## config.mk

```make
export PLATFORM = asap7
export DESIGN_NAME = tinyqv_mem_responder_flat
export DESIGN_NICKNAME = d
export VERILOG_FILES = /design/src/rtl/tinyqv_mem_pkg.sv /design/src/rtl/tinyqv_mem_responder_if.sv /design/src/rtl/tinyqv_mem_array.sv /design/src/rtl/tinyqv_mem_responder.sv /design/src/flat_wrapper.sv
export SDC_FILE = /design/constraint.sdc
export NUM_CORES = 1
export LEC_CHECK = 0
export ABC_AREA = 1
export BUFFER_PORTS_ARGS = -buffer_cell BUFx2_ASAP7_75t_R
export CAP_MARGIN = 0
export CORE_ASPECT_RATIO = 0.5
export CORE_MARGIN = 3
export CORE_UTILIZATION = 60
export CORNER = BC
export CTS_BUF_LIST = BUFx8_ASAP7_75t_R
export DETAILED_ROUTE_END_ITERATION = 10
export PLACE_DENSITY_LB_ADDON = 0.08
export SYNTH_ARGS = -nofsm -noshare
export SYNTH_HDL_FRONTEND = slang
export SYNTH_SLANG_ARGS = --single-unit
```

## constraint.sdc

```tcl
# times in ps, capacitances in fF
create_clock -name clk -period 520 [get_ports clk]
set_clock_uncertainty 20 [all_clocks]
set_input_delay 0 -clock clk [delete_from_list [all_inputs] [get_ports clk]]
set_output_delay 0 -clock clk [all_outputs]
set_load 10 [all_outputs]
```

## src/rtl/tinyqv_mem_pkg.sv

```systemverilog
// tinyqv_mem_pkg: access-size encodings, responder states and byte-lane helpers
package tinyqv_mem_pkg;
  localparam logic [2:0] MEM_B  = 3'b000;
  localparam logic [2:0] MEM_H  = 3'b001;
  localparam logic [2:0] MEM_W  = 3'b010;
  localparam logic [2:0] MEM_BU = 3'b100;
  localparam logic [2:0] MEM_HU = 3'b101;
  typedef enum logic [1:0] {ST_IDLE, ST_WAIT, ST_XFER} state_t;
  function automatic logic is_byte(input logic [2:0] op);
    return op == MEM_B || op == MEM_BU;
  endfunction
  function automatic logic is_half(input logic [2:0] op);
    return op == MEM_H || op == MEM_HU;
  endfunction
  function automatic logic [3:0] lane_mask(input logic [2:0] op, input logic [1:0] lane);
    return op == MEM_W ? 4'hf : is_half(op) ? (lane[1] ? 4'hc : 4'h3) : is_byte(op) ? 4'b0001 << lane : 4'h0;
  endfunction
  function automatic logic [31:0] lane_shift(input logic [2:0] op, input logic [1:0] lane, input logic [31:0] w);
    return is_byte(op) ? w >> {lane, 3'b000} : is_half(op) ? w >> {lane[1], 4'b0000} : w;
  endfunction
endpackage

```

## src/rtl/tinyqv_mem_responder_if.sv

```systemverilog
// tinyqv_mem_responder_if: nibble-serial load/store port between core and responder
interface tinyqv_mem_responder_if;
  logic [2:0] counter;
  logic [27:0] addr_in;
  logic address_ready;
  logic is_load;
  logic is_store;
  logic [2:0] mem_op;
  logic [3:0] store_data;
  logic [3:0] load_data;
  logic load_data_ready;
  logic busy;
  logic err;
  modport master (output counter, addr_in, address_ready, is_load, is_store, mem_op, store_data,
                  input load_data, load_data_ready, busy, err);
  modport slave (input counter, addr_in, address_ready, is_load, is_store, mem_op, store_data,
                 output load_data, load_data_ready, busy, err);
endinterface

```

## src/rtl/tinyqv_mem_array.sv

```systemverilog
// tinyqv_mem_array: DEPTH x 32 RAM with byte-enable synchronous write and asynchronous read
module tinyqv_mem_array #(
  parameter int DEPTH = 16
) (
  input  logic clk,
  input  logic we,
  input  logic [3:0] be,
  input  logic [$clog2(DEPTH)-1:0] widx,
  input  logic [31:0] wdata,
  input  logic [$clog2(DEPTH)-1:0] ridx,
  output logic [31:0] rdata
);
  logic [31:0] mem [DEPTH];
  always_ff @(posedge clk)
    for (int i = 0; i < 4; i++)
      if (we && be[i]) mem[widx][8*i +: 8] <= wdata[8*i +: 8];
  assign rdata = mem[ridx];
endmodule

```

## src/rtl/tinyqv_mem_responder.sv

```systemverilog
// tinyqv_mem_responder: register-file memory region answering TinyQV nibble-serial loads and stores
module tinyqv_mem_responder
  import tinyqv_mem_pkg::*;
#(
  parameter int DEPTH = 16,
  parameter logic [3:0] BASE_HI = 4'h1,
  parameter int LATENCY = 0
) (
  input logic clk,
  input logic rstn,
  tinyqv_mem_responder_if.slave bus
);
  localparam int AW = $clog2(DEPTH);
  state_t state;
  logic [1:0] wcnt;
  logic [AW-1:0] idx, ridx;
  logic [1:0] lane, cur_lane;
  logic [2:0] op, cur_op;
  logic [27:0] sr;
  logic [31:0] wdata, rdata, word, store_word;
  logic err_q, req, ld, st, enter, last;
  logic unused_addr;
  assign unused_addr = ^bus.addr_in[23:AW+2];
  assign wdata = {bus.store_data, sr};
  assign req = bus.address_ready && bus.addr_in[27:24] == BASE_HI && bus.counter == 3'd7;
  assign ld = req && state == ST_IDLE && bus.is_load;
  assign st = req && state == ST_IDLE && bus.is_store && !bus.is_load && rstn;
  assign last = bus.counter == 3'd7;
  assign enter = (ld && LATENCY == 0) || (state == ST_WAIT && last && wcnt == 2'd1);
  assign ridx = state == ST_IDLE ? bus.addr_in[AW+1:2] : idx;
  assign cur_lane = state == ST_IDLE ? bus.addr_in[1:0] : lane;
  assign cur_op = state == ST_IDLE ? bus.mem_op : op;
  assign store_word = is_byte(bus.mem_op) ? {4{wdata[7:0]}} : is_half(bus.mem_op) ? {2{wdata[15:0]}} : wdata;
  tinyqv_mem_array #(.DEPTH(DEPTH)) u_array (
    .clk(clk),
    .we(st),
    .be(lane_mask(bus.mem_op, bus.addr_in[1:0])),
    .widx(bus.addr_in[AW+1:2]),
    .wdata(store_word),
    .ridx(ridx),
    .rdata(rdata)
  );
  always_ff @(posedge clk) begin
    sr <= wdata[31:4];
    if (!rstn) begin
      state <= ST_IDLE;
      wcnt <= 2'd0;
      err_q <= 1'b0;
    end else begin
      err_q <= req && state != ST_IDLE;
      if (enter) word <= lane_shift(cur_op, cur_lane, rdata);
      if (ld) begin
        idx <= bus.addr_in[AW+1:2];
        lane <= bus.addr_in[1:0];
        op <= bus.mem_op;
        wcnt <= 2'(LATENCY);
        state <= LATENCY == 0 ? ST_XFER : ST_WAIT;
      end else if (state == ST_WAIT && last) begin
        wcnt <= wcnt - 2'd1;
        if (wcnt == 2'd1) state <= ST_XFER;
      end else if (state == ST_XFER && last) state <= ST_IDLE;
    end
  end
  assign bus.load_data_ready = state == ST_XFER;
  assign bus.load_data = state == ST_XFER ? word[{bus.counter, 2'b00} +: 4] : 4'h0;
  assign bus.busy = state != ST_IDLE;
  assign bus.err = err_q;
endmodule

```

## src/flat_wrapper.sv

```systemverilog
// flat-port wrapper written by rule: the top's interface ports become plain ports
module tinyqv_mem_responder_flat import tinyqv_mem_pkg::*;
#(
  parameter int DEPTH = 16,
  parameter logic [3:0] BASE_HI = 4'h1,
  parameter int LATENCY = 0
)
  (clk, rstn, bus_counter, bus_addr_in, bus_address_ready, bus_is_load, bus_is_store, bus_mem_op, bus_store_data, bus_load_data, bus_load_data_ready, bus_busy, bus_err);
  tinyqv_mem_responder_if bus_i ();
  input logic clk;
  input logic rstn;
  input wire logic [$bits(bus_i.counter)-1:0] bus_counter;
  input wire logic [$bits(bus_i.addr_in)-1:0] bus_addr_in;
  input wire logic [$bits(bus_i.address_ready)-1:0] bus_address_ready;
  input wire logic [$bits(bus_i.is_load)-1:0] bus_is_load;
  input wire logic [$bits(bus_i.is_store)-1:0] bus_is_store;
  input wire logic [$bits(bus_i.mem_op)-1:0] bus_mem_op;
  input wire logic [$bits(bus_i.store_data)-1:0] bus_store_data;
  output wire logic [$bits(bus_i.load_data)-1:0] bus_load_data;
  output wire logic [$bits(bus_i.load_data_ready)-1:0] bus_load_data_ready;
  output wire logic [$bits(bus_i.busy)-1:0] bus_busy;
  output wire logic [$bits(bus_i.err)-1:0] bus_err;
  assign bus_i.counter = bus_counter;
  assign bus_i.addr_in = bus_addr_in;
  assign bus_i.address_ready = bus_address_ready;
  assign bus_i.is_load = bus_is_load;
  assign bus_i.is_store = bus_is_store;
  assign bus_i.mem_op = bus_mem_op;
  assign bus_i.store_data = bus_store_data;
  assign bus_load_data = bus_i.load_data;
  assign bus_load_data_ready = bus_i.load_data_ready;
  assign bus_busy = bus_i.busy;
  assign bus_err = bus_i.err;
  tinyqv_mem_responder #(.DEPTH(DEPTH), .BASE_HI(BASE_HI), .LATENCY(LATENCY)) u_core (.clk(clk), .rstn(rstn), .bus(bus_i));
endmodule
```

## asap7_excerpts/config.mk

```make
# Some lines of asap7/config.mk
# The design's config.mk overrides what is set with ?=.
export DONT_USE_CELLS          = *x1p*_ASAP7* *xp*_ASAP7*
export DONT_USE_CELLS          += SDF* ICG*
export IO_PLACER_H             ?= M4
export IO_PLACER_V             ?= M5
export MIN_ROUTING_LAYER       ?= M2
export MIN_CLK_ROUTING_LAYER   ?= M4
export MAX_ROUTING_LAYER       ?= M7
```

## asap7_excerpts/tech.lef

```lef
# Some lines of asap7/lef/asap7_tech_1x_201209.lef
LAYER M2
  TYPE ROUTING ;
  DIRECTION HORIZONTAL ;
  WIDTH 0.018 ;
  PITCH 0.045 0.036 ;
END M2
LAYER M3
  TYPE ROUTING ;
  DIRECTION VERTICAL ;
  PITCH 0.036 ;
  WIDTH 0.018 ;
END M3
LAYER M4
  TYPE ROUTING ;
  DIRECTION HORIZONTAL ;
  PITCH 0.048 ;
  WIDTH 0.024 ;
END M4
LAYER M5
  TYPE ROUTING ;
  DIRECTION VERTICAL ;
  PITCH 0.048 ;
  WIDTH 0.024 ;
END M5
LAYER M6
  TYPE ROUTING ;
  DIRECTION HORIZONTAL ;
  PITCH 0.064 ;
  WIDTH 0.032 ;
END M6
LAYER M7
  TYPE ROUTING ;
  DIRECTION VERTICAL ;
  PITCH 0.064 ;
  WIDTH 0.032 ;
  TYPE ROUTING ;
  DIRECTION VERTICAL ;
END M7
# Some lines of asap7/lef/asap7sc7p5t_28_R_1x_220121a.lef
SITE asap7sc7p5t
  CLASS CORE ;
  SIZE 0.054 BY 0.270 ;
END asap7sc7p5t
```

## asap7_excerpts/setRC.tcl

```tcl
# Some lines of asap7/setRC.tcl
# Resistance in kohm and capacitance in fF, per um of wire. Final timing uses extracted values instead.
set_layer_rc -layer M2 -resistance 4.62311E-02 -capacitance 1.84542E-01
set_layer_rc -layer M3 -resistance 3.63251E-02 -capacitance 1.53955E-01
set_layer_rc -layer M4 -resistance 2.03083E-02 -capacitance 1.89434E-01
set_layer_rc -layer M5 -resistance 1.93005E-02 -capacitance 1.71593E-01
set_layer_rc -layer M6 -resistance 1.18619E-02 -capacitance 1.76146E-01
set_layer_rc -layer M7 -resistance 1.25311E-02 -capacitance 1.47030E-01
set_wire_rc -signal -resistance 3.23151E-02 -capacitance 1.73323E-01
set_wire_rc -clock -resistance 5.13971E-02 -capacitance 1.44549E-01
```

## asap7_excerpts/cells.lib

```liberty
/* An excerpt, not the whole library; the values are those that the flow read. Cells: for some kinds
   of gate, the type with the most instances after synthesis (run 1). Some cells of the worst setup
   path after synthesis (run 1) are included. Some of that path's arcs have their delay table, in
   full. All files have the units and conditions of the first. Other cells, attributes and tables
   are omitted. */
/* asap7/lib/NLDM/asap7sc7p5t_OA_RVT_FF_nldm_211120.lib.gz */
library (asap7sc7p5t_OA_RVT_FF_nldm_211120) {
  delay_model : table_lookup;
  capacitive_load_unit (1,ff);
  leakage_power_unit : "1pW";
  time_unit : "1ps";
  voltage_unit : "1V";
  nom_temperature : 0;
  nom_voltage : 0.77;
  operating_conditions (PVT_0P77V_0C) {
    process : 1;
    temperature : 0;
    voltage : 0.77;
  }
  lu_table_template (delay_template_7x7_x1) {
    variable_1 : input_net_transition;
    variable_2 : total_output_net_capacitance;
  }
  cell (OAI21x1_ASAP7_75t_R) {
    area : 0.11664;
    leakage_power () {
      value : 91.5746;
    }
    pin (Y) {
      direction : output;
      function : "(!A1 * !A2) + (!B)";
      timing () {
        related_pin : "A1";
        timing_sense : negative_unate;
        timing_type : combinational;
        cell_rise (delay_template_7x7_x1) {
          index_1 ("5, 10, 20, 40, 80, 160, 320");
          index_2 ("0.72, 1.44, 2.88, 5.76, 11.52, 23.04, 46.08");
          values ( \
            "7.6241, 9.54004, 13.247, 20.5936, 35.1885, 64.3767, 122.719", \
            "9.12952, 11.0154, 14.7337, 22.0504, 36.7651, 65.9289, 124.215", \
            "11.6419, 13.9745, 17.9575, 25.3339, 39.8842, 68.9281, 127.262", \
            "15.0582, 18.0923, 23.2044, 31.831, 46.4458, 75.3441, 133.735", \
            "19.9028, 23.8258, 30.5066, 41.588, 58.9753, 88.3953, 146.111", \
            "27.3357, 32.2726, 40.6349, 55.1452, 78.124, 113.971, 172.629", \
            "39.0794, 45.3435, 56.0742, 74.0835, 104.022, 150.002, 223.298" \
          );
        }
      }
    }
    pin (A1) {
      direction : input;
      capacitance : 1.23921;
      rise_capacitance : 1.23921;
      fall_capacitance : 1.22492;
    }
    pin (A2) {
      direction : input;
      capacitance : 1.07892;
      rise_capacitance : 1.07761;
      fall_capacitance : 1.07892;
    }
    pin (B) {
      direction : input;
      capacitance : 1.37889;
      rise_capacitance : 1.37827;
      fall_capacitance : 1.37889;
    }
  }
}
/* asap7/lib/NLDM/asap7sc7p5t_SIMPLE_RVT_FF_nldm_211120.lib.gz */
library (asap7sc7p5t_SIMPLE_RVT_FF_nldm_250407) {
  lu_table_template (delay_template_7x7) {
    variable_1 : input_net_transition;
    variable_2 : total_output_net_capacitance;
  }
  cell (NAND2x1_ASAP7_75t_R) {
    area : 0.08748;
    cell_leakage_power : 73.0228;
    leakage_power () {
      value : 73.0228;
    }
    pin (Y) {
      direction : output;
      function : "(!A) + (!B)";
      timing () {
        related_pin : "B";
        timing_sense : negative_unate;
        timing_type : combinational;
        cell_rise (delay_template_7x7) {
          index_1 ("5, 10, 20, 40, 80, 160, 320");
          index_2 ("0.72, 1.44, 2.88, 5.76, 11.52, 23.04, 46.08");
          values ( \
            "6.22961, 8.31209, 12.2772, 19.9626, 35.14, 65.3641, 125.764", \
            "7.80387, 9.91639, 13.8902, 21.6295, 36.8554, 67.1283, 127.512", \
            "10.0462, 12.84, 17.2648, 25.0184, 40.2995, 70.6058, 131.058", \
            "13.3297, 16.99, 22.7989, 31.8865, 47.2529, 77.6117, 138.115", \
            "18.2496, 23.0692, 30.6842, 42.7136, 61.0688, 91.7357, 152.261", \
            "25.8527, 32.0535, 42.1948, 58.0262, 82.2779, 119.461, 180.477", \
            "38.1517, 46.3585, 59.5284, 80.5217, 112.785, 161.697, 236.168" \
          );
        }
      }
    }
    pin (A) {
      direction : input;
      capacitance : 1.07898;
      rise_capacitance : 1.07898;
      fall_capacitance : 1.04531;
    }
    pin (B) {
      direction : input;
      capacitance : 1.08055;
      rise_capacitance : 1.07894;
      fall_capacitance : 1.08055;
    }
  }
}
/* asap7/lib/NLDM/asap7sc7p5t_SEQ_RVT_FF_nldm_220123.lib */
library (asap7sc7p5t_SEQ_RVT_FF_nldm_220123) {
  cell (DFFHQNx1_ASAP7_75t_R) {
    area : 0.2916;
    leakage_power () {
      value : 150.698;
    }
    pin (QN) {
      direction : output;
      function : "IQN";
    }
    pin (CLK) {
      direction : input;
      capacitance : 0.52201;
      rise_capacitance : 0.517449;
      fall_capacitance : 0.52201;
    }
    pin (D) {
      direction : input;
      capacitance : 0.62135;
      rise_capacitance : 0.62135;
      fall_capacitance : 0.619256;
    }
    ff (IQN,IQNN) {
      clocked_on : "CLK";
      next_state : "!D";
    }
  }
}
```

# Yosys cells after proc, flatten, opt, wreduce, memory -nomap -nowiden

Memory sizes are Yosys's and may differ from the RTL's.
Cells that the tools add are included.

Register bits: 74
RAM bits: 512
Input bits: 43
Output and inout port bits: 7
Word-level logic and storage cells: 86
Memories: 1

Memory list:

| name               | words | width | read ports | clocked after memory_dff | wr ports | line                   | text |
|---|---|---|---|---|---|---|---|
| u_core.u_array.mem | 16    | 32    | 1          | 0                        | 1        | tinyqv_mem_array.sv:13 | `logic [31:0] mem [DEPTH];` |

$add $sub $neg: 1
Eq/ne operators: 14
Shifts and indexed selects: 4
Muxes and demuxes: 24
Bitwise gates (word level): 1
Reduce and logical (&&, ||, !) cells: 32

Operator list:

| kind                                                                     | count |
|---|---|
| 32-bit 2-to-1 mux                                                        | 4 |
| 32-bit by 5-bit right shift with 32-bit output                           | 2 |
| 32-bit by 6-bit variable part select with 4-bit output                   | 1 |
| 4-bit 2-to-1 mux                                                         | 6 |
| 3-bit == test (second input constant)                                    | 5 |
| 1-bit logical AND                                                        | 15 |
| 2-bit 2-to-1 mux                                                         | 5 |
| 1-bit 2-to-1 mux                                                         | 8 |
| 2-bit AND reduction                                                      | 4 |
| 3-bit by 1-bit == test with 1-bit output (second input constant)         | 2 |
| 3-bit logical NOT                                                        | 2 |
| 1-bit logical OR                                                         | 5 |
| 2-bit by 1-bit == test with 1-bit output (second input constant)         | 2 |
| 4-bit by 1-bit == test with 1-bit output (second input constant)         | 1 |
| 2-bit nonzero test                                                       | 2 |
| 1-bit by 2-bit << shifter with 4-bit output (first input constant)       | 1 |
| 3-bit by 2-bit == test with 1-bit output (second input constant)         | 1 |
| 3-bit 2-to-1 mux                                                         | 1 |
| 3-bit by 2-bit inequality test with 1-bit output (second input constant) | 1 |
| 3-bit nonzero test                                                       | 1 |
| 2-bit == test (second input constant)                                    | 1 |
| 2-bit logical NOT                                                        | 1 |
| 2-bit inequality test (second input constant)                            | 1 |
| 2-bit OR reduction                                                       | 1 |
| other kinds (3)                                                          | 3 |

# Logic depth before layout (Yosys ltp)

Gate-level depths: netlist (run 1).

Depth in word-level cells: 10
Mapped depth: 13
Mapped depth without buffers: 11

# Modules after synthesis

A second synthesis (run 1) with hierarchy kept.

Cell total of the unflattened synthesis: 3606
Area total of the unflattened synthesis: 460.990 µm²

Modules (own cells, without submodules):

| module               | instances | cells an instance | area each (µm²) | sequential area each (µm²) |
|---|---|---|---|---|
| tinyqv_mem_array     | 1         | 2948              | 384.081         | 149.299 |
| tinyqv_mem_responder | 1         | 658               | 76.910          | 20.412 |

# Worst setup path after synthesis (run 1)

Ideal clock, no wire load.

Path type: register -> register
From: register u_core.state[1]
To: register u_core.word[8]
Library setup time: 14.8 ps
Arrival: 239.3 ps
Data required time: 485.2 ps
Slack: 245.9 ps
Stages on the path, launching flop included: 14
Path buffers: 3
Clock period less this slack: 274.1 ps
Cell sequence: DFFHQNx1 > INVx2 > BUFx6f > NOR2x1 > BUFx3 > BUFx2 > OAI21x1 > AOI21x1 > OAI21x1 > AOI21x1 > NOR2x1 > NAND2x1 > AOI21x1 > OAI21x1

Word-level cells in the longest chain between the ends: 6
Elaborated cells between the ends (all ways): 22
Classes of those cells: 4 x eq/ne; 2 x shift; 5 x mux; 10 x reduce/logical; 1 x memory

Ends and longest elaborated chain:

| what                                                                               | line                                                   | text |
|---|---|---|
| start, declared                                                                    | tinyqv_mem_responder.sv:14                             | `state_t state;` |
| start signal, assigned                                                             | tinyqv_mem_responder.sv:57                             | `state <= LATENCY == 0 ? ST_XFER : ST_WAIT;` |
| 2-bit logical NOT                                                                  | -                                                      |  |
| 4-bit 2-to-1 mux or 3-bit 2-to-1 mux (tied branches)                               | tinyqv_mem_responder.sv:30, tinyqv_mem_responder.sv:32 |  |
| memory 16 x 32 bit, or another cell as far along                                   | -                                                      |  |
| 32-bit by 5-bit right shift with 32-bit output or 1-bit logical OR (tied branches) | tinyqv_mem_pkg.sv:19, tinyqv_mem_pkg.sv:13             |  |
| 32-bit 2-to-1 mux (2 in series)                                                    | tinyqv_mem_pkg.sv:19                                   | `return is_byte(op) ? w >> {lane, 3'b000} : is_half(op) ? w >> {lane[1], 4'b0000} : w;` |
| end signal, assigned                                                               | tinyqv_mem_responder.sv:51                             | `if (enter) word <= lane_shift(cur_op, cur_lane, rdata);` |
| end, declared                                                                      | tinyqv_mem_responder.sv:20                             | `logic [31:0] wdata, rdata, word, store_word;` |

Parallel ways exist; a longest one is shown, timed or not.
A chain may end at the register's enable or synchronous reset.

# Worst setup path after layout (run 1)

From: register u_core.state[1]
To: register u_core.word[14]

The elaborated chain is that of the path after synthesis.

# Cells and area after synthesis (run 1), for the excerpt's cell types

Cells by type:

| cell             | count | total area (µm²) |
|---|---|---|
| OAI21x1          | 970   | 113.141 |
| NAND2x1          | 591   | 51.701 |
| DFFHQNx1         | 582   | 169.711 |
| other types (31) | 1688  | 143.730 |
| total            | 3831  | 478.282 |

# Worst setup path after synthesis (run 1), arc by arc

Ideal clock, no wire load.

Path type: register -> register
Launch clock arrival: 0.0 ps

Arcs:

| cell     | pins      | transitions  | input slew (ps) | load (fF) | cell delay (ps) | arrival at the output (ps) |
|---|---|---|---|---|---|---|
| DFFHQNx1 | CLK -> QN | rise -> rise | 0.0             | 3.73      | 43.7            | 43.7 |
| INVx2    | A -> Y    | rise -> fall | 30.7            | 2.37      | 10.2            | 53.8 |
| BUFx6f   | A -> Y    | fall -> fall | 12.5            | 18.39     | 21.4            | 75.2 |
| NOR2x1   | B -> Y    | fall -> rise | 19.1            | 3.00      | 16.4            | 91.6 |
| BUFx3    | A -> Y    | rise -> rise | 22.8            | 8.24      | 23.2            | 114.8 |
| BUFx2    | A -> Y    | rise -> rise | 19.8            | 10.78     | 30.2            | 145.0 |
| OAI21x1  | A2 -> Y   | rise -> fall | 34.8            | 1.09      | 10.8            | 155.8 |
| AOI21x1  | A2 -> Y   | fall -> rise | 13.5            | 1.08      | 10.4            | 166.2 |
| OAI21x1  | A2 -> Y   | rise -> fall | 15.3            | 1.09      | 8.6             | 174.8 |
| AOI21x1  | A2 -> Y   | fall -> rise | 14.6            | 2.18      | 13.6            | 188.4 |
| NOR2x1   | B -> Y    | rise -> fall | 20.8            | 3.64      | 17.6            | 206.0 |
| NAND2x1  | B -> Y    | fall -> rise | 25.1            | 1.22      | 13.0            | 219.0 |
| AOI21x1  | A1 -> Y   | rise -> fall | 15.6            | 1.22      | 10.1            | 229.1 |
| OAI21x1  | A1 -> Y   | fall -> rise | 15.4            | 0.62      | 10.2            | 239.3 |

Arrival: 239.3 ps
Data required time: 485.2 ps
Slack: 245.9 ps

==> flow_metrics.env, run 1 <==
export IMPL_status="finished, final reports clean"
export IMPL_diodes=0
export IMPL_drt_m2_wl_mm=4.32
export IMPL_crit_type="flop to flop"
export IMPL_initial_core_util=0.609
export IMPL_top_layer="M6"
export IMPL_peakVddDrop_mv=2.29
export IMPL_r2r_cells=13
export IMPL_p_leak_nw=310
export IMPL_synth_flop_cell="DFFHQNx1"
export IMPL_ioPinCount=50
export IMPL_p_per_area_nw_per_um2=6840
export IMPL_yosysSeqAreaShare=0.355
export IMPL_crit_arrival_ps=466
export IMPL_ant_nets=0
export IMPL_synth_nets=3874
export IMPL_drt_iter0_markers=453
export IMPL_cpMostUsedCell="AOI21x1"
export IMPL_wl_m3_mm=5.03
export IMPL_grt_use_total=0.110
export IMPL_gp_congestion=0.607
export IMPL_layout_drive_gt1_share=0.111
export IMPL_regArea_um2=170
export IMPL_vias=33200
export IMPL_layout_commonest_cell="OAI21x1"
export IMPL_maxCapViolations=0
export IMPL_setup_violations=0
export IMPL_core_rowCount=73
export IMPL_slowest_stage="DFFHQNx1"
export IMPL_yosysTopAreaCellShare=0.355
export IMPL_synthSimpleGateAreaFrac=0.148
export IMPL_die_x_um=45.9
export IMPL_route_m4_wl_mm=1.51
export IMPL_setup_tns_final_ps=0
export IMPL_r2r_start="u_core.state[1]"
export IMPL_cp_max_fo=34
export IMPL_synthAdderAreaFrac=0
export IMPL_grt_pass1_vias=29200
export IMPL_synth_cells=3831
export IMPL_rsz0062_at_grt="false"
export IMPL_layout_common_cells="OAI21x1 (970), NAND2x1 (589), DFFHQNx1 (582), INVx1 (451), AOI21x1 (358)"
export IMPL_synth_area_um2=478
export IMPL_synth_warnings=1
export IMPL_endpoint_kind="flop"
export IMPL_numClockSinks=582
export IMPL_syn_avg_cell_area_um2=0.125
export IMPL_ys_seq_elements=582
export IMPL_grt_start_max_net_pins=51
export IMPL_ys_types=34
export IMPL_fillCellCount=4191
export IMPL_post_cts_setup_buffers=0
export IMPL_crit_reg2reg_capture="u_core.word[14]"
export IMPL_grt_overflow=0
export IMPL_reg2reg_slack_ps=97
export IMPL_synth_xor_area_frac=0
export IMPL_synthArstFlopShare=0
export IMPL_hold_path_class="input port to flop"
export IMPL_finalMaxSlewViolations=0
export IMPL_htreeDepth=2
export IMPL_dp_hpwl_mm=7.28
export IMPL_synth_compound_area_frac=0.399
export IMPL_drc=0
export IMPL_wirelength_mm=11.1
export IMPL_tightest_slew_ps=216
export IMPL_multi_input_area_um2=262
export IMPL_nets=3810
export IMPL_grt_pass1_wl_mm=16.6
export IMPL_clock_latency_ps=73
export IMPL_cp_required_ps=563
export IMPL_hold_end="u_core.sr[26]"
export IMPL_max_freq_mhz=2370
export IMPL_firstDrtPassIters=6
export IMPL_worstPathCellList="INVx2 -> NAND2x1 -> NAND2x2 -> INVx3 -> BUFx6f -> AOI21x1 -> OAI21x1 -> AOI21x1 -> NOR2x1 -> NAND2x1 -> AOI21x1 -> OAI21x1 -> BUFx2"
export IMPL_yosys_area_top_type="DFFHQNx1"
export IMPL_cp_buffers_inverters=4
export IMPL_cts_tree="built"
export IMPL_core_area_um2=785
export IMPL_hold_path_startpoint="bus_store_data[2]"
export IMPL_cts_root_buf="BUFx8"
export IMPL_wire_per_inst_um=2.79
export IMPL_slew_limit_headroom=0.324
export IMPL_die_area_um2=1190
export IMPL_cp_top_family="buffers and inverters"
export IMPL_synth_comb_area_leader="compound AO/OA/AOI/OAI gates"
export IMPL_period_minus_slack_ps=423
export IMPL_viasPerCell=8.33
export IMPL_finalHoldViolCount=0
export IMPL_cp_start_kind="flop"
export IMPL_syn_to_final_growth_pct=1.85
export IMPL_cpPeakStageDelay_ps=48
export IMPL_dp_cells=3765
export IMPL_clk_pin_slew_ps=13
export IMPL_port_buffers=31
export IMPL_hold_depth=9
export IMPL_finalCritPeriodShare=0.813
export IMPL_die_h_um=26.0
export IMPL_cts_made_buffers=60
export IMPL_fin_cells=3989
export IMPL_cts_buffer_depth=3
export IMPL_synth_area_leaders="DFFHQNx1 (35%), OAI21x1 (24%), NAND2x1 (11%)"
[logic make-up after synthesis]
| family | Yosys count |
|---|---|
| AOI/OAI and AO/OA | 1721 |
| buffers and inverters | 767 |
| and+or+nand+nor | 761 |
| DFF | 582 |
[metal layers]
layer / vias to the layer above / global-route usage
M6: 0 / 0
M1: 12400 / -
M2: 18500 / 0.268
M5: 10 / 0.0179
M4: 258 / 0.0413
M3: 2089 / 0.206
M7: - / 0
[sequential cells by signal, summed over array words and instances, names as in the netlist]
name	cells
u_core.idx	4
u_core.sr	28
u_core.state	1
u_core.bus.err	1
u_core.op	2
u_core.word	32
u_core.u_array.mem	512
u_core.lane	2
[cell type report]
class | instances | share of cell area
multi-input cells | 2482 | 0.538
clock inverters | 24 | 0.00227
repair buffers | 204 | 0.0336
flip-flops and latches | 582 | 0.348
well taps | 183 | 0.0110
inverters | 437 | 0.0396
clock buffers | 77 | 0.0277
[worst reg2reg max path: stages, from the launching register on]
cell,delay (ps)
DFFHQNx1,48
INVx2,33
NAND2x1,16
NAND2x2,32
INVx3,48
BUFx6f,67
AOI21x1,32
OAI21x1,10
AOI21x1,22
NOR2x1,30
NAND2x1,17
AOI21x1,13
OAI21x1,13
BUFx2,15
[power by group]
part           switching [mW]  internal (mW)  total (mW)
Sequential             0.0184           1.70        1.72
Combinational           0.242         0.0943       0.337
Clock                   0.606          0.676        1.28
Total                   0.866           2.47        3.33
[stage by stage]
step / total power, mW / setup slack [ps] / util / hold slack (ps) / area [um2]
after floorplan: 2.05 / 246 / - / -29.2 / 478
after global routing: 3.40 / 83.4 / 0.620 / 3.26 / 487
final: 3.33 / 97.3 / 0.620 / 7.63 / 487
after CTS: 3.33 / 110 / 0.620 / 0.0953 / 487
after detailed placement: 2.08 / 116 / 0.590 / -14.9 / 464
after global placement: 2.08 / 120 / 0.590 / -15.1 / 464
[cells in the mapped netlist (2+ instances only)]
cell type	n
NAND2x2	44
NOR2x2	3
OAI21x1	970
NAND3x1	4
AND2x2	37
OA211x2	8
BUFx4	9
NOR2x1	53
NOR3x2	3
BUFx12f	5
INVx1	432
AND3x1	12
DFFHQNx1	582
BUFx2	221
OR2x2	2
BUFx6f	16
BUFx3	66
NAND2x1	591
AOI22x1	5
OAI22x1	8
BUFx4f	13
AND3x4	2
AOI21x1	358
AO21x1	348
OR3x1	5
OA21x2	23
NOR3x1	2
INVx2	3
[how the worst max path moves through the flow]
stage	start	endpoint	slack, ps	depth (start not counted)
6_report	u_core.state[1]	u_core.word[14]	97	13
4_1_cts	u_core.state[1]	u_core.word[14]	110	13
3_5_place_dp	u_core.state[1]	u_core.word[15]	116	12
5_1_grt	u_core.state[1]	u_core.word[14]	83	13
2_1_floorplan	u_core.state[1]	u_core.word[8]	246	13
3_3_place_gp	u_core.state[1]	u_core.word[15]	120	12
[timing repair]
action | in CTS | in global routing
resized for setup | 0 | 0
hold endpoints to repair | 342 | 0
hold buffers | 123 | 0
Note: power is estimated with default switching activity, not from simulation.
==> run 2: changes to the inputs <==
ABC_AREA = 0   (was 1)
CORE_UTILIZATION = 58   (was 60)
clock period = 350 ps   (was 520 ps; I/O delays follow)
==> flow_metrics.env, run 2 <==
export IMPL_status="finished, final reports clean"
export IMPL_yosys_area_top_type="DFFHQNx1"
export IMPL_grt_use_total=0.116
export IMPL_nets=3304
export IMPL_wirelength_mm=11.3
export IMPL_numClockSinks=582
export IMPL_finalMaxSlewViolations=0
export IMPL_synth_flop_cell="DFFHQNx1"
export IMPL_dp_hpwl_mm=7.63
export IMPL_synth_area_um2=423
export IMPL_grt_pass1_vias=26600
export IMPL_r2r_start="u_core.state[1]"
export IMPL_ant_nets=0
export IMPL_die_x_um=44.2
export IMPL_layout_drive_gt1_share=0.396
export IMPL_synth_most_common_cell="OA21x2"
export IMPL_max_freq_mhz=2860
export IMPL_crit_type="flop to flop"
export IMPL_synth_warnings=1
export IMPL_ys_seq_elements=582
export IMPL_synth_nets=3232
export IMPL_yosysSeqAreaShare=0.401
export IMPL_cts_root_buf="BUFx8"
export IMPL_finalCritPeriodShare=0.999
export IMPL_clock_latency_ps=73
export IMPL_worst_hold_slack_ps=4.36
export IMPL_maxCapViolations=0
export IMPL_slowest_stage="DFFHQNx1"
export IMPL_wl_m3_mm=4.91
export IMPL_cp_required_ps=397
export IMPL_drt_m2_wl_mm=4.24
export IMPL_gp_congestion=0.630
export IMPL_p_leak_nw=322
export IMPL_regMostFlops="u_core.u_array.mem"
export IMPL_peakVddDrop_mv=6.30
export IMPL_core_area_um2=710
export IMPL_hold_path_class="input port to flop"
export IMPL_reg2reg_slack_ps=0.5
export IMPL_syn_to_final_growth_pct=5.10
export IMPL_cp_max_fo=26
export IMPL_largest_reg_flops=512
export IMPL_cpPeakStageDelay_ps=46
export IMPL_core_rowCount=69
export IMPL_p_per_area_nw_per_um2=10900
export IMPL_setup_violations=0
export IMPL_die_h_um=25.1
export IMPL_vias=31600
export IMPL_wire_per_inst_um=3.24
export IMPL_die_area_um2=1110
export IMPL_crit_reg2reg_capture="u_core.word[8]"
export IMPL_cp_start_kind="flop"
export IMPL_hold_depth=7
export IMPL_grt_pass1_wl_mm=16.3
export IMPL_top_layer="M6"
export IMPL_route_m4_wl_mm=1.88
export IMPL_port_buffers=31
export IMPL_crit_arrival_ps=397
export IMPL_cts_buffer_depth=3
export IMPL_synth_cells=3189
export IMPL_initial_core_util=0.595
export IMPL_p_total_mw=4.83
export IMPL_drt_iter0_markers=919
export IMPL_post_route_util=0.626
export IMPL_layout_commonest_cell="OA21x2"
export IMPL_yosysTopAreaCellShare=0.401
export IMPL_r2r_cells=11
export IMPL_worstPathCellList="BUFx3 -> NAND2x2 -> NAND2x2 -> BUFx6f -> AND2x6 -> AO33x2 -> OA21x2 -> OA21x2 -> OR4x1 -> AND3x1 -> BUFx2"
export IMPL_cp_startpoint="u_core.state[1]"
export IMPL_finalHoldViolCount=0
export IMPL_drc=0
export IMPL_diodes=0
export IMPL_tightest_slew_ps=127
export IMPL_grt_start_max_net_pins=63
export IMPL_cts_made_buffers=58
export IMPL_synth_area_leaders="DFFHQNx1 (40%), OA21x2 (16%), NAND2x1 (11%)"
export IMPL_htreeDepth=2
export IMPL_clk_pin_slew_ps=16
export IMPL_crit_path_end="u_core.word[8]"
export IMPL_endpoint_kind="flop"
export IMPL_slew_limit_headroom=0.605
export IMPL_syn_avg_cell_area_um2=0.133
export IMPL_ys_types=47
export IMPL_largest_registers="u_core.u_array.mem (512), u_core.word (32), u_core.sr (28)"
export IMPL_synthTopCellsByCount="OA21x2 (656), DFFHQNx1 (582), NAND2x1 (525)"
export IMPL_firstDrtPassIters=4
export IMPL_ioPinCount=50
export IMPL_cts_tree="built"
export IMPL_viasPerCell=9.11
export IMPL_layout_common_cells="OA21x2 (656), DFFHQNx1 (582), NAND2x1 (524), AND3x1 (272), BUFx2 (172)"
export IMPL_synthArstFlopShare=0
export IMPL_grt_overflow=0
export IMPL_period_minus_slack_ps=350
-- run 2: power breakdown --
| group | total [mW] | switching [mW] | leakage, nW | internal (mW) |
|---|---|---|---|---|
| Sequential | 2.52 | 0.00896 | 73.7 | 2.51 |
| Combinational | 0.459 | 0.285 | 237 | 0.174 |
| Clock | 1.85 | 0.887 | 11.7 | 0.965 |
| Total | 4.83 | 1.18 | 322 | 3.65 |
-- run 2: per-stage QoR --
stage / instance area, um2 / setup TNS (ps) / cells / worst slack (ps)
after floorplan: 423 / 0 / 3189 / 56.1
after global routing: 444 / -1.06 / 3470 / -0.888
after global placement: 420 / 0 / 3227 / 14.1
final: 444 / 0 / 3470 / 0.463
after detailed placement: 420 / 0 / 3227 / 12.7
after CTS: 444 / 0 / 3464 / 10.8
-- run 2: worst max-delay path: cells and delay by family (launching register included) --
family / cells / cell delay [ps]
buf+inv: 3 / 58
simple gates: 5 / 109
flops: 1 / 46
compound gates: 3 / 82
-- run 2: logic make-up (layout without fill, tap and decap cells) --
logic type	after synthesis	in the layout	synth area share
buf+inv	344	452	0.0596
simple gates	1118	1118	0.240
compound gates	1145	1145	0.299
flops	582	582	0.401
-- run 2: how the worst min path moves through the flow --
stage / startpoint / to / slack (ps)
5_1_grt: bus_is_store / u_core.u_array.mem[14][9] / 4
3_5_place_dp: bus_store_data[3] / u_core.sr[27] / -17
6_report: bus_is_store / u_core.u_array.mem[12][9] / 4
4_1_cts: bus_is_store / u_core.u_array.mem[12][9] / 0.3
2_1_floorplan: bus_store_data[0] / u_core.sr[24] / -29
3_3_place_gp: bus_store_data[3] / u_core.sr[27] / -17
-- run 2: final cells by class --
cell class | instances | area, um2
multi-input combinational | 2263 | 228
fill | 3701 | 266
inverter | 76 | 3.38
clock inverter | 22 | 1.02
sequential | 582 | 170
tap | 173 | 5.04
clock buffer | 74 | 12.9
timing repair buffer | 280 | 24.3
-- run 2: per-layer routing --
layer  vias to the layer above  global-route usage
M1                       11400                   -
M2                       17500               0.288
M3                        2486               0.210
M4                         225              0.0532
M5                           8              0.0156
M6                           0                   0
M7                           -                   0
-- run 2: repair_timing --
| action | CTS | global route |
|---|---|---|
| gates resized for setup | 0 | 1 |
| endpoints found under the hold margin | 275 | 0 |
| setup buffers | 0 | 6 |
| hold buffers | 141 | 0 |
| setup endpoints to repair | 0 | 4 |
==> run 3: changes to the inputs <==
RECOVER_POWER = 25   (was unset)
==> flow_metrics.env, run 3 (synthesis gave the netlist of run 2 again) <==
export IMPL_layout_commonest_cell="OA21x2"
export IMPL_crit_reg2reg_capture="u_core.word[8]"
export IMPL_crit_type="flop to flop"
export IMPL_worstPathCellList="BUFx6f -> INVx5 -> AND2x4 -> BUFx6f -> OR4x1 -> NAND3x1 -> AND4x1 -> OA21x2 -> OR4x1 -> AND3x1 -> BUFx2"
export IMPL_grt_pass1_vias=26600
export IMPL_dp_hpwl_mm=7.63
export IMPL_cp_max_fo=34
export IMPL_comb_power_share=0.095
export IMPL_hold_end="u_core.u_array.mem[12][9]"
export IMPL_largest_registers="u_core.u_array.mem (512), u_core.word (32), u_core.sr (28)"
export IMPL_wirelength_mm=11.3
export IMPL_die_h_um=25.1
export IMPL_clock_latency_ps=73
export IMPL_gp_congestion=0.630
export IMPL_p_clk_frac=0.383
export IMPL_status="finished with violations"
export IMPL_maxCapViolations=0
export IMPL_layout_drive_gt1_share=0.396
export IMPL_die_x_um=44.2
export IMPL_final_cell_area_um2=444
export IMPL_violations="negative setup slack"
export IMPL_grt_pass1_wl_mm=16.3
export IMPL_clk_pin_slew_ps=15
export IMPL_ant_nets=0
export IMPL_finalHoldViolCount=0
export IMPL_initial_core_util=0.595
export IMPL_seq_power_share=0.522
export IMPL_grt_start_max_net_pins=63
export IMPL_htreeDepth=2
export IMPL_grt_busiest_layer="M2"
export IMPL_slowest_stage="DFFHQNx1"
export IMPL_cts_buffer_depth=3
export IMPL_wire_per_inst_um=3.25
export IMPL_tightest_slew_ps=127
export IMPL_p_leak_nw=322
export IMPL_fillCellCount=3702
export IMPL_grt_overflow=0
export IMPL_post_route_util=0.626
export IMPL_cts_made_buffers=58
export IMPL_grt_use_total=0.116
export IMPL_ioPinCount=50
export IMPL_use_m2=0.288
export IMPL_r2r_start="u_core.state[1]"
export IMPL_r2r_cells=11
export IMPL_hold_depth=7
export IMPL_hold_path_class="input port to flop"
export IMPL_fin_ws_ps=-0.247
export IMPL_drc=0
export IMPL_vias=31700
export IMPL_peakVddDrop_mv=6.28
export IMPL_regMostFlops="u_core.u_array.mem"
export IMPL_switching_power_mw=1.18
export IMPL_reg2reg_slack_ps=-0.2
export IMPL_p_sw_frac=0.244
export IMPL_cpPeakStageDelay_ps=47
export IMPL_largest_reg_flops=512
export IMPL_cts_root_buf="BUFx8"
export IMPL_slew_limit_headroom=0.604
export IMPL_max_freq_mhz=2860
export IMPL_diodes=0
export IMPL_period_minus_slack_ps=350
export IMPL_core_rowCount=69
export IMPL_place_area_um2=420
export IMPL_numClockSinks=582
export IMPL_p_int_mw=3.65
export IMPL_cts_tree="built"
export IMPL_syn_to_final_growth_pct=5.09
export IMPL_core_area_um2=710
export IMPL_pre_cts_ws_ps=12.7
export IMPL_viasPerCell=9.15
export IMPL_finalMaxSlewViolations=0
export IMPL_layout_common_cells="OA21x2 (656), DFFHQNx1 (582), NAND2x1 (524), AND3x1 (272), BUFx2 (175)"
export IMPL_cp_start_kind="flop"
export IMPL_drt_iter0_markers=894
export IMPL_crit_arrival_ps=394
export IMPL_die_area_um2=1110
export IMPL_p_per_area_nw_per_um2=10900
export IMPL_nets=3304
export IMPL_firstDrtPassIters=6
export IMPL_setup_violations=2
export IMPL_m4_usage=0.0532
export IMPL_grt_use_m3=0.210
export IMPL_endpoint_kind="flop"
export IMPL_port_buffers=31
export IMPL_hold_path_startpoint="bus_is_store"
export IMPL_finalCritPeriodShare=1.00
export IMPL_cp_required_ps=394
[run 3: changes by cell type in the layout (fill, tap and decap cells not counted)]
| cell | change |
|---|---|
| BUFx2 | +3 |
| BUFx3 | -3 |
[run 3: stage by stage]
stage               TNS, ps  power [mW]  cells  hold WS [ps]
floorplan                 0        2.94   3189         -29.2
global placement          0        3.02   3227         -17.1
detailed placement        0        3.02   3227         -17.1
CTS                       0        4.82   3464         0.311
global route          -1.06        4.92   3470          3.61
finish               -0.425        4.83   3470          5.66
[run 3: worst max-delay path: cells and delay by family, from the launching register on]
kind            cells  cell delay (ps)
simple gates        6              146
compound gates      1               21
flops               1               47
buf+inv             4               77
[run 3: power groups by stage]
stage	Combinational [mW]	Clock, mW	Sequential [mW]
6_report	0.459	1.85	2.52
5_1_grt	0.469	1.93	2.52
4_1_cts	0.449	1.85	2.52
3_5_place_dp	0.416	0	2.61
3_3_place_gp	0.416	0	2.61
2_1_floorplan	0.329	0	2.61
[run 3: worst max path at each step]
stage                                 end  slack (ps)            start  cells after the start
after floorplan           u_core.word[13]          56  u_core.state[1]                     11
after global placement    u_core.word[13]          14  u_core.state[1]                     10
after detailed placement  u_core.word[13]          13  u_core.state[1]                     10
after CTS                 u_core.word[13]          11  u_core.state[1]                     10
after global routing       u_core.word[8]        -0.9  u_core.state[1]                     11
final                      u_core.word[8]        -0.2  u_core.state[1]                     11
[run 3: what timing repair did]
item / in CTS / in global routing
resized for setup: 0 / 1
hold endpoints to repair: 275 / 0
hold buffers: 141 / 0
setup buffers: 0 / 6
endpoints found under the setup margin: 0 / 4
[run 3: layout make-up]
cell class / instances / area, um2 / area share
flip-flops and latches: 582 / 170 / 0.382
inverters: 76 / 3.38 / 0.00761
clock buffers: 74 / 12.9 / 0.0291
multi-input cells: 2263 / 228 / 0.513
clock inverters: 22 / 1.02 / 0.00230
well taps: 173 / 5.04 / 0.0114
repair buffers: 280 / 24.2 / 0.0545
[run 3: routing by layer]
metal | vias to the layer above | part of all wire | wire [um]
M7 | - | 0 | 0
M6 | 0 | 0.00036 | 4
M5 | 6 | 0.019 | 211
M4 | 216 | 0.17 | 1890
M3 | 2530 | 0.44 | 4910
M2 | 17600 | 0.38 | 4250
M1 | 11400 | - | -
